### config.mk
export PLATFORM = ihp-sg13g2
export DESIGN_NAME = keccak_sponge_ctrl
export DESIGN_NICKNAME = d
export VERILOG_FILES = /design/src/rtl/keccak_pkg.sv /design/src/rtl/keccak_round_counter.sv /design/src/rtl/keccak_sponge_ctrl.sv
export SDC_FILE = /design/constraint.sdc
export NUM_CORES = 1
export LEC_CHECK = 0
export ABC_AREA = 1
export ABC_CLOCK_PERIOD_IN_PS = 2000
export BUFFER_PORTS_ARGS = -buffer_cell sg13g2_buf_4
export CORE_ASPECT_RATIO = 1.25
export CORE_MARGIN = 24
export CORE_UTILIZATION = 45
export DETAILED_ROUTE_END_ITERATION = 10
export PLACE_DENSITY = 0.68
export SLEW_MARGIN = 15
export SYNTH_ARGS = -nofsm -noshare
export SYNTH_HDL_FRONTEND = slang
export SYNTH_SLANG_ARGS = --single-unit
### constraint.sdc
create_clock -name clk -period 2 [get_ports clk]
set_clock_uncertainty 0.2 [all_clocks]
set_input_delay 0.1 -clock clk [delete_from_list [all_inputs] [get_ports clk]]
set_output_delay 0.1 -clock clk [all_outputs]
set_load 0.01 [all_outputs]
### src/rtl/keccak_pkg.sv
// Shared constants and encodings for the Keccak sponge controller and its datapath.
// Holds the permutation round count, lane widths, the datapath mux encodings and the FSM states.
// Also holds a small helper that maps an FSM state to the state_sel it drives.
package keccak_pkg;

  localparam int KECCAK_ROUNDS = 24;
  localparam int RATE_W        = 1088;
  localparam int STATE_W       = 1600;
  localparam int ROUND_IDX_W   = 5;

  // Datapath state mux select
  typedef enum logic [1:0] {
    SEL_HOLD  = 2'b00,
    SEL_CLEAR = 2'b01,
    SEL_XOR   = 2'b10,
    SEL_ROUND = 2'b11
  } sel_e;

  // Sponge controller states
  typedef enum logic [2:0] {
    ST_IDLE     = 3'd0,
    ST_CLEAR    = 3'd1,
    ST_WAIT_BLK = 3'd2,
    ST_ABSORB   = 3'd3,
    ST_PERMUTE  = 3'd4,
    ST_DONE     = 3'd5
  } fsm_e;

  // Mux select the datapath must see while the controller sits in state s
  function automatic sel_e sel_for(input fsm_e s);
    case (s)
      ST_CLEAR:   return SEL_CLEAR;
      ST_ABSORB:  return SEL_XOR;
      ST_PERMUTE: return SEL_ROUND;
      default:    return SEL_HOLD;
    endcase
  endfunction

endpackage

### src/rtl/keccak_round_counter.sv
// Round-constant index counter for one Keccak-f permutation.
// Index is registered: start zeroes it, each enabled cycle advances it and wraps after the last round.
// No backpressure; o_done flags the enabled cycle that carries the final round index.
module keccak_round_counter #(
  parameter int NUM_ROUNDS = 24,
  parameter int IDX_W      = 5
) (
  input  logic             clk,
  input  logic             reset,
  input  logic             i_start,
  input  logic             i_en,
  output logic             o_done,
  output logic [IDX_W-1:0] o_idx
);

  localparam logic [IDX_W-1:0] LAST_IDX = IDX_W'(NUM_ROUNDS - 1);

  logic [IDX_W-1:0] r_idx;

  // Load zero on start, otherwise step through 0..NUM_ROUNDS-1 while enabled
  always_ff @(posedge clk) begin
    if (reset) begin
      r_idx <= '0;
    end else if (i_start) begin
      r_idx <= '0;
    end else if (i_en) begin
      r_idx <= (r_idx == LAST_IDX) ? '0 : r_idx + 1'b1;
    end
  end

  assign o_done = i_en & (r_idx == LAST_IDX);
  assign o_idx  = r_idx;

endmodule

### src/rtl/keccak_sponge_ctrl.sv
// Sponge controller for Keccak-256: clears state, absorbs rate blocks, sequences NUM_ROUNDS rounds each.
// Handshake-to-digest latency for a final block is NUM_ROUNDS+1 cycles; outputs are registered.
// blk_ready is high only while waiting for a block; digest is held until digest_ack; abort always wins.
module keccak_sponge_ctrl
  import keccak_pkg::*;
#(
  parameter int NUM_ROUNDS = KECCAK_ROUNDS,
  parameter int CNT_W      = 16
) (
  input  logic                   clk,
  input  logic                   reset,
  input  logic                   msg_start,
  input  logic                   abort,
  input  logic                   blk_valid,
  input  logic                   blk_last,
  output logic                   blk_ready,
  output logic [1:0]             state_sel,
  output logic [ROUND_IDX_W-1:0] round_idx,
  output logic                   digest_valid,
  input  logic                   digest_ack,
  output logic                   busy,
  output logic [CNT_W-1:0]       blk_count
);

  fsm_e                   r_state;
  fsm_e                   w_nxt_state;
  sel_e                   r_sel;
  logic                   r_blk_ready;
  logic                   r_digest_valid;
  logic                   r_busy;
  logic                   r_last;
  logic [CNT_W-1:0]       r_blk_count;
  logic                   w_hs;
  logic                   w_cnt_start;
  logic                   w_cnt_en;
  logic                   w_cnt_done;
  logic [ROUND_IDX_W-1:0] w_cnt_idx;

  // A block is taken only in WAIT_BLK, and an abort in the same cycle cancels it
  assign w_hs        = (r_state == ST_WAIT_BLK) & blk_valid & ~abort;
  // Counter is held at zero outside PERMUTE so every permutation starts from round 0
  assign w_cnt_start = (r_state != ST_PERMUTE);
  assign w_cnt_en    = (r_state == ST_PERMUTE);

  keccak_round_counter #(
    .NUM_ROUNDS (NUM_ROUNDS),
    .IDX_W      (ROUND_IDX_W)
  ) u_round_cnt (
    .clk     (clk),
    .reset   (reset),
    .i_start (w_cnt_start),
    .i_en    (w_cnt_en),
    .o_done  (w_cnt_done),
    .o_idx   (w_cnt_idx)
  );

  // Next-state decision; abort overrides every other input outside IDLE
  always_comb begin
    w_nxt_state = r_state;
    if (r_state != ST_IDLE && abort) begin
      w_nxt_state = ST_IDLE;
    end else begin
      case (r_state)
        ST_IDLE:     if (msg_start) w_nxt_state = ST_CLEAR;
        ST_CLEAR:    w_nxt_state = ST_WAIT_BLK;
        ST_WAIT_BLK: if (blk_valid) w_nxt_state = ST_ABSORB;
        ST_ABSORB:   w_nxt_state = ST_PERMUTE;
        ST_PERMUTE:  if (w_cnt_done) w_nxt_state = r_last ? ST_DONE : ST_WAIT_BLK;
        ST_DONE: begin
          if (digest_ack) w_nxt_state = msg_start ? ST_CLEAR : ST_IDLE;
        end
        default:     w_nxt_state = ST_IDLE;
      endcase
    end
  end

  // State register with outputs registered from the state being entered
  always_ff @(posedge clk) begin
    if (reset) begin
      r_state        <= ST_IDLE;
      r_sel          <= SEL_HOLD;
      r_blk_ready    <= 1'b0;
      r_digest_valid <= 1'b0;
      r_busy         <= 1'b0;
      r_last         <= 1'b0;
      r_blk_count    <= '0;
    end else begin
      r_state        <= w_nxt_state;
      r_sel          <= sel_for(w_nxt_state);
      r_blk_ready    <= (w_nxt_state == ST_WAIT_BLK);
      r_digest_valid <= (w_nxt_state == ST_DONE);
      r_busy         <= (w_nxt_state != ST_IDLE);
      if (w_hs) begin
        r_last <= blk_last;
      end
      if (r_state == ST_CLEAR) begin
        r_blk_count <= '0;
      end else if (r_state == ST_ABSORB && r_blk_count != {CNT_W{1'b1}}) begin
        r_blk_count <= r_blk_count + 1'b1;
      end
    end
  end

  assign blk_ready    = r_blk_ready;
  assign state_sel    = r_sel;
  assign round_idx    = (r_state == ST_PERMUTE) ? w_cnt_idx : '0;
  assign digest_valid = r_digest_valid;
  assign busy         = r_busy;
  assign blk_count    = r_blk_count;

endmodule

==> results of run 1 <==
[state kept, by name, summed over array words and instances, names as in the netlist]
signal,count
blk_count,16
u_round_cnt.o_idx,5
r_state,3
state_sel,2
blk_ready,1
busy,1
digest_valid,1
r_last,1
[per-stage QoR]
step                      setup WS [ns]  hold WS (ns)
after floorplan                  0.3477       0.03666
after global placement           0.2822       0.06423
after detailed placement         0.2254       0.06515
after CTS                        0.1359      0.004585
after global routing            0.05557       0.01107
final                            0.2394      0.002803
[cells by family (layout without fill, tap and decap cells)]
| family | after synthesis | after routing | synth area share [%] |
|---|---|---|---|
| simple gates | 121 | 121 | 33.80 |
| buf+inv | 39 | 95 | 8.146 |
| flops | 30 | 30 | 49.24 |
| compound gates | 25 | 25 | 7.599 |
| xor+xnor | 2 | 2 | 0.9726 |
| other cells | 1 | 30 | 0.2432 |
[critical path: cells and delay by family, from the launching register on]
family / cells / cell delay, ns
buf+inv: 1 / 0.17
simple gates: 7 / 0.97
flops: 1 / 0.22
compound gates: 1 / 0.08
[power breakdown]
part	switching, µW	total, µW	internal [µW]
Clock	149	316	167
Sequential	8.01	848	840
Combinational	60.3	107	47.1
[placed cells by master, fill, tap and decap left out, drive strengths merged]
cell	count
nor2	30
nand3b	1
o21ai	4
nor4	1
and2	4
or3	1
nor3	17
a21oi	21
buf	53
inv	37
xor2	1
nand2	45
dlygate4sd3	5
nand3	13
nand4	3
tiehi	30
nand2b	1
nor2b	5
xnor2	1
dfrbpq	30
[layout make-up]
class                           instances  area, µm²
Inverter                               35      190.5
Fill cell                             381       2377
Multi-Input combinational cell        148       1272
Sequential cell                        30       1470
Timing Repair Buffer                   49      633.2
Tie cell                               30      217.7
Clock inverter                          2      10.89
Clock buffer                            9      130.6
[final timing paths]
kind | startpoint | end | slack (ns) | cells past startpoint
max | blk_count[0] | blk_count[0] | 0.24 | 9
min | blk_valid | blk_ready | 0.003 | 5
max reg2reg | blk_count[0] | blk_count[0] | 0.24 | 9
min reg2reg | u_round_cnt.o_idx[0] | u_round_cnt.o_idx[0] | 0.08 | 1
[layer usage]
metal / up-vias / routed length (µm) / track usage (%)
Metal4: 0 / 126 / 0
Metal1: 859 / - / -
Metal3: 25 / 2105 / 6.710
Metal2: 617 / 3158 / 13.27
Metal5: - / 0 / 0
[repair_timing]
action | 4_1_cts | 5_1_grt
hold endpoints to repair | 15 | 0
setup buffers | 0 | 3
resized for setup | 0 | 1
setup endpoints to repair | 0 | 2
hold buffers | 5 | 0
==> impl_metrics.json, run 1 <==
{
  "crit_path_top_delay_cell": "dfrbpq_1",
  "clock_latency_ns": 0.23,
  "period_share_pct": 88.03,
  "synth_seq_cells": 30,
  "die_h_um": 139.1,
  "dpl.cell_count": 284,
  "n_antenna_cell": 0,
  "cts_tree": "done",
  "cts.sinks": 30,
  "synthTopCellsByCount": "nand2_1 (42), inv_1 (35), dfrbpq_1 (30), nor2_1 (30), a21oi_1 (21)",
  "place_area_um2": 3672,
  "dp_hpwl_um": 4277,
  "cts_inserted_buffers": 9,
  "p_leak_uw": 0.1609,
  "drt_first_pass_iters": 4,
  "syn_avg_cell_area_um2": 13.69,
  "grt_pass1_vias": 1450,
  "setup_viol": 0,
  "yosys-top-cells-area": "dfrbpq_1 (49%), nand2_1 (10%), nor2_1 (7.3%), inv_1 (6.4%), a21oi_1 (6.4%)",
  "p_total_uw": 1271,
  "critPathLaunchType": "flop",
  "ys_types": 23,
  "via_per_inst": 4.954,
  "crit_type": "reg2reg",
  "drcViolationCount": 0,
  "drive_above_1_share_pct": 15.84,
  "fin_util_pct": 62.28,
  "die_w_um": 120.8,
  "vias": 1501,
  "final_nets": 310,
  "syn_inst": 218,
  "drv_fanout": 0,
  "final_max_slew_viol_count": 0,
  "cts_max_path_buffers": 2,
  "end_kind": "flop",
  "antenna_found_initial": 0,
  "critPathMaxStageDelay_ns": 0.22,
  "drt-initial-drc-count": 62,
  "tap_cells": 0,
  "drv_cap": 0,
  "ant_nets": 0,
  "cts-root-buf": "buf_4",
  "design_area_um2": 3925,
  "worst_pin_slew_ns": 0.1920,
  "arrival_ns": 1.66,
  "grt_pass1_wl_um": 8733,
  "port-buffer-count": 32,
  "synth_top_cell_area_share_pct": 49.24,
  "area.growth.synth_to_final_pct": 31.49,
  "outcome": "finished, final reports clean",
  "p_per_area_nw_per_um2": 323.9,
  "relSlewSlack_pct": 92.34,
  "hold_class": "in2reg",
  "yosysWarnings": 1,
  "htreeDepth": 3,
  "path_clk_slew_ns": 0.04,
  "die_area_um2": 16800,
  "finalSetupTns_ns": 0,
  "yosysMostFrequentCell": "nand2_1",
  "required_ns": 1.90,
  "grt_usage_pct": 4.825,
  "gp_congestion": 0.4836,
  "max_freq_mhz": 568.0,
  "ir_drop_mv": 2.693,
  "syn-cell-area_um2": 2985,
  "cp_max_fo": 8,
  "hold_viol": 0,
  "core_um2": 6301,
  "fin_crit_ns": 1.761,
  "row_count": 23,
  "crit_chain": "nand3_1, nor3_2, nand4_1, nor3_2, nand4_1, nand2_2, buf_1, nand2_1, a21oi_1",
  "io_pins": 33,
  "totalWireLength_um": 5390,
  "wl_per_cell_um": 17.79,
  "final_cell_count_no_fill": 303,
  "synth_top_cell_by_area": "dfrbpq_1",
  "grt_max_degree": 9,
  "yosysSeqAreaShare_pct": 49.24,
  "synth_top_flop_cell": "dfrbpq_1",
  "rsz0062_at_grt": "no",
  "start_util_pct": 47.37,
  "gr-total-overflow": 0
}
(Power assumes the default switching activity.)
==> run 2: changes to the inputs <==
- CELL_PAD_IN_SITES_DETAIL_PLACEMENT: not set -> 0
- CELL_PAD_IN_SITES_GLOBAL_PLACEMENT: not set -> 1
- CORE_UTILIZATION: 45 -> 42
- PLACE_DENSITY: 0.68 -> not set
- PLACE_DENSITY_LB_ADDON: not set -> 0.1
==> run 2 against run 1 <==
Effect of this change: maximum frequency shrank 0.52%; final cell count shrank 0.33%; largest power group unchanged; critical path type unchanged; die area increased by 4.5%.
==> impl_metrics.json, run 2 (synthesis results as in run 1) <==
{
  "metal2_length_um": 3137,
  "final_max_slew_viol_count": 0,
  "cp_max_fo": 8,
  "grt_pass1_vias": 1547,
  "ff2ff_setup_slack_ns": 0.23,
  "drive_above_1_share_pct": 16.23,
  "critical_path_buf_inv_count": 2,
  "relSlewSlack_pct": 89.31,
  "drv_fanout": 0,
  "metal3_length_um": 2120,
  "critPathMaxStageDelay_ns": 0.22,
  "rsz0062_at_grt": "no",
  "period_share_pct": 88.49,
  "p_per_area_nw_per_um2": 322.0,
  "outcome": "finished, final reports clean",
  "critPathLaunchType": "flop",
  "r2r_start": "blk_count[0]",
  "die_area_um2": 17550,
  "wl_metal4_um": 45,
  "wl_per_cell_um": 17.56,
  "cts-root-buf": "buf_4",
  "finalSetupTns_ns": 0,
  "cts_inserted_buffers": 9,
  "hold_viol": 0,
  "final_nets": 309,
  "arrival_ns": 1.66,
  "htreeDepth": 3,
  "fin_crit_ns": 1.770,
  "min_to": "blk_ready",
  "p_leak_uw": 0.1997,
  "worst_pin_slew_ns": 0.2682,
  "drv_cap": 0,
  "clock_latency_ns": 0.22,
  "cts_max_path_buffers": 2,
  "max_freq_mhz": 565.0,
  "row_count": 24,
  "die_h_um": 142.3,
  "path_depth": 10,
  "dp_hpwl_um": 4196,
  "hold_start": "blk_valid",
  "crit_type": "reg2reg",
  "crit_chain": "nand3_1, nor3_2, nand4_1, buf_4, nor3_2, nand4_1, nand2_2, buf_1, nand2_1, a21oi_1",
  "totalWireLength_um": 5303,
  "path_clk_slew_ns": 0.04,
  "via_per_inst": 4.927,
  "crit_path_top_delay_cell": "dfrbpq_1",
  "tap_cells": 0,
  "die_w_um": 123.4,
  "reg2reg_depth": 10,
  "drt-initial-drc-count": 47,
  "cts_tree": "done",
  "n_antenna_cell": 0,
  "vias": 1488,
  "drcViolationCount": 0,
  "regToRegEndpoint": "blk_count[3]",
  "drt_first_pass_iters": 4,
  "final_cell_mix": "nand2_1 (42), buf_4 (42), inv_1 (37)",
  "io_pins": 33,
  "hold_class": "in2reg",
  "end_kind": "flop",
  "crit_family": "simple AND/OR/NAND/NOR gates",
  "core_um2": 6837,
  "hold_ws_ns": 0.009711,
  "grt_pass1_wl_um": 8776,
  "setup_viol": 0,
  "largest_register_ffs": 16,
  "start_util_pct": 43.66,
  "port-buffer-count": 32,
  "area.growth.synth_to_final_pct": 31.49,
  "required_ns": 1.89,
  "cts.sinks": 30,
  "gp_congestion": 0.4822,
  "grt_usage_pct": 4.456,
  "gr-total-overflow": 0,
  "hold_depth": 5,
  "ant_nets": 0,
  "grt_max_degree": 9,
  "antenna_found_initial": 0,
  "ir_drop_mv": 2.923
}
run 2: changes by cell type in the layout (fill, tap and decap cells not counted):
cell / before / now
buf_1: 12 / 10
buf_4: 41 / 42
run 2: where the power goes:
part | switching, µW | internal (µW)
clock network | 142 | 167
logic | 59.8 | 47.3
registers | 7.84 | 840
total | 209 | 1050
run 2: worst max path at each step:
stage | start | end
CTS | u_round_cnt.o_idx[0] | state_sel[0]
global placement | blk_count[0] | blk_count[3]
global route | u_round_cnt.o_idx[0] | state_sel[0]
finish | blk_count[0] | blk_count[3]
floorplan | blk_count[0] | blk_count[10]
detailed placement | blk_count[0] | blk_count[3]
run 2: per-layer routing:
| layer | vias up | GRT usage, % | part of all wire [%] |
|---|---|---|---|
| Metal1 | 853 | - | - |
| Metal2 | 625 | 12.35 | 59 |
| Metal3 | 10 | 6.324 | 40 |
| Metal4 | 0 | 0 | 0.85 |
| Metal5 | - | 0 | 0 |
run 2: final cells by class:
| type | instances | area [µm²] |
|---|---|---|
| inverters | 35 | 190.5 |
| multi-input cells | 148 | 1272 |
| repair buffers | 48 | 633.2 |
| clock inverters | 2 | 10.89 |
| clock buffers | 9 | 130.6 |
| fillers | 397 | 2912 |
| flip-flops and latches | 30 | 1470 |
| tie cells | 30 | 217.7 |
run 2: repair_timing:
action                                 CTS  global route
hold buffers                             5             0
endpoints found under the hold margin   12             0
setup endpoints to repair                0             3
setup buffers                            0             1
gates resized for setup                  0             1
run 2: through the flow:
step	instances	worst slack (ns)	instance area, µm²	total power [µW]	util, %
after floorplan	247	0.3477	3195	916.8	-
after global placement	285	0.2640	3680	956.3	53.82
after detailed placement	285	0.2479	3680	956.9	53.82
after CTS	301	0.1365	3903	1279	57.09
after global routing	302	0.03000	3925	1319	57.40
final	302	0.2302	3925	1264	57.40
run 2: tightest hold or removal path: stages:
cell and delay, ns:
buf_4 0.06, a21oi_1 0.05, nand2_1 0.04, a21oi_1 0.06
and2_1 0.08
==> run 3: changes to the inputs <==
- CORE_UTILIZATION: 42 -> 43
- REMOVE_ABC_BUFFERS: not set -> 1
- SYNTH_HIERARCHICAL: not set -> 1
==> run 3 against run 2 <==
Effect of this change: synthesized cell count down 5.5%; sequential cell count is the same; critical path depth grew 2; combinational power barely moved; maximum frequency decreased by 6.3%; first-iteration DRC count up 77%; via count is 1.3% lower; worst setup slack got worse by 0.12 ns; critical path type unchanged; critical endpoint is now blk_count[5]; largest cell class unchanged.
==> impl_metrics.json, run 3 <==
{
  "drcViolationCount": 0,
  "grt_pass1_vias": 1467,
  "antenna_found_initial": 0,
  "io_pins": 33,
  "outcome": "finished, final reports clean",
  "metal2_length_um": 3283,
  "cts_max_path_buffers": 2,
  "cts.sinks": 30,
  "drv_cap": 0,
  "syn_avg_cell_area_um2": 14.26,
  "max_freq_mhz": 529.6,
  "syn_inst": 206,
  "r2r_start": "blk_count[0]",
  "grt_max_degree": 9,
  "clock_latency_ns": 0.23,
  "required_ns": 1.90,
  "htreeDepth": 3,
  "die_h_um": 140.4,
  "hold_class": "in2reg",
  "final_cell_mix": "buf_4 (42), nand2_1 (33), tiehi (30), inv_1 (29), dfrbpq_1 (28)",
  "path_clk_slew_ns": 0.04,
  "largest_register_ffs": 16,
  "n_antenna_cell": 0,
  "p_switching_uw": 210.5,
  "start_util_pct": 45.71,
  "p_leak_uw": 0.1666,
  "pwr-share-seq_pct": 66.7,
  "grt_pass1_wl_um": 8676,
  "wl_metal4_um": 26,
  "yosysSeqAreaShare_pct": 50.03,
  "wl_per_cell_um": 18.17,
  "p_clk_share_pct": 24.7,
  "synth_top_cell_by_area": "dfrbpq_1",
  "synthTopCellsByCount": "nand2_1 (36), dfrbpq_1 (30), inv_1 (28), nor2_1 (22), a21oi_1 (18)",
  "die_w_um": 121.9,
  "crit_type": "reg2reg",
  "area.growth.synth_to_final_pct": 35.27,
  "end_kind": "flop",
  "tap_cells": 0,
  "top_layer": "Metal4",
  "metal3_length_um": 2159,
  "ant_nets": 0,
  "fin_crit_ns": 1.888,
  "drt-initial-drc-count": 83,
  "p_comb_share_pct": 8.6,
  "place_area_um2": 3647,
  "vias": 1469,
  "cts-root-buf": "buf_4",
  "synth_top_cell_area_share_pct": 50.03,
  "p_per_area_nw_per_um2": 317.7,
  "period_share_pct": 94.40,
  "yosys-top-cells-area": "dfrbpq_1 (50%), nand2_1 (8.9%), a21oi_1 (5.6%), nor2_1 (5.4%), inv_1 (5.2%)",
  "dp_slack_ns": 0.01233,
  "design_area_um2": 3974,
  "synth_top_flop_cell": "dfrbpq_1",
  "layout_commonest_cell": "buf_4",
  "relSlewSlack_pct": 87.10,
  "dp_hpwl_um": 4247,
  "internal-power_uw": 1052,
  "cts_tree": "done",
  "gp_congestion": 0.4821,
  "finalSetupTns_ns": 0,
  "grt_usage_pct": 4.734,
  "drt_first_pass_iters": 4,
  "cts_inserted_buffers": 9,
  "totalWireLength_um": 5469,
  "setup_viol": 0,
  "hold_start": "blk_valid",
  "drive_above_1_share_pct": 19.93,
  "setup_slack_ns": 0.1119,
  "cp_max_fo": 8,
  "gr-total-overflow": 0,
  "row_count": 23,
  "final_nets": 308,
  "yosysMostFrequentCell": "nand2_1",
  "fill_cells": 373,
  "die_area_um2": 17120,
  "ys_types": 22,
  "drv_fanout": 0,
  "worstSetupStartpoint": "blk_count[0]",
  "ir_drop_mv": 3.014,
  "critPathLaunchType": "flop",
  "yosysWarnings": 4,
  "arrival_ns": 1.79,
  "syn-cell-area_um2": 2938,
  "hold_ws_ns": 0.02495,
  "hold_viol": 0,
  "final_max_slew_viol_count": 0,
  "via_per_inst": 4.880,
  "port-buffer-count": 32,
  "synth_seq_cells": 30,
  "p_sw_share_pct": 16.67,
  "core_um2": 6427,
  "worst_pin_slew_ns": 0.3235,
  "rsz0062_at_grt": "yes"
}
==> run 3: cell types whose count changed after synthesis, moves of 3 or more <==
cell / before / now
a21oi_1: 21 / 18
nand2_1: 42 / 36
o21ai_1: 4 / 8
inv_1: 35 / 28
nor2b_1: 5 / 12
xnor2_1: 1 / 4
nor2_1: 30 / 22
==> run 3: power by group through the flow <==
stage / combinational (µW) / sequential, µW / clock [µW]
after floorplan: 54.0 / 853 / 0
after detailed placement: 96.8 / 850 / 0
after CTS: 106 / 841 / 323
final: 109 / 842 / 312
after global placement: 97.6 / 849 / 0
after global routing: 123 / 842 / 347
==> run 3: cell families after synthesis <==
| kind of cell | Yosys count | synth area share (%) |
|---|---|---|
| compound gates | 27 | 8.524 |
| xor+xnor | 4 | 1.977 |
| buf+inv | 31 | 6.733 |
| flops | 30 | 50.03 |
| other cells | 2 | 0.4941 |
| simple gates | 112 | 32.24 |
==> run 3: per-layer routing <==
| layer | track usage (%) | vias up |
|---|---|---|
| Metal2 | 12.89 | 622 |
| Metal5 | 0 | - |
| Metal1 | - | 839 |
| Metal4 | 0 | 0 |
| Metal3 | 6.688 | 8 |
==> run 3: metrics by stage <==
| stage | total power (µW) | util, % | instances |
|---|---|---|---|
| 6_report | 1262 | 61.83 | 301 |
| 5_1_grt | 1312 | 61.83 | 301 |
| 4_1_cts | 1271 | 60.45 | 292 |
| 3_5_place_dp | 946.7 | 56.75 | 275 |
| 3_3_place_gp | 946.8 | 56.75 | 275 |
| 2_1_floorplan | 906.7 | - | 231 |
==> run 3: layout make-up <==
type                    count  area (µm²)  share of cell area, %
flip-flops and latches     30        1473                  37.08
repair buffers             59       713.1                  17.95
multi-input cells         143        1274                  32.05
clock buffers               9       130.6                  3.288
clock inverters             2       10.89                 0.2740
inverters                  28       154.2                  3.881
tie cells                  30       217.7                  5.479
==> run 3: worst max-delay path: stages (launching register included) <==
cell      delay [ns]
dfrbpq_1        0.21
nand2_2         0.08
nor3_2          0.10
nand4_1         0.18
nor3_2          0.17
nand3_1         0.18
nor3_2          0.15
nand3_1         0.11
buf_4           0.10
buf_2           0.11
nand2_1         0.06
nand2_1         0.05
a21oi_1         0.07
==> run 3: final timing paths <==
kind / end / slack, ns / cells after the start
max: blk_count[5] / 0.11 / 12
max reg2reg: blk_count[5] / 0.11 / 12
min: digest_valid / 0.02 / 5
min reg2reg: blk_count[6] / 0.12 / 2
==> run 3: timing repair <==
action / CTS / global route
pin swaps: 1 / 5
gates cloned: 0 / 0
setup buffers: 1 / 9
resized for setup: 0 / 10
endpoints found under the hold margin: 16 / 0
hold buffers: 5 / 0
setup endpoints to repair: 2 / 17
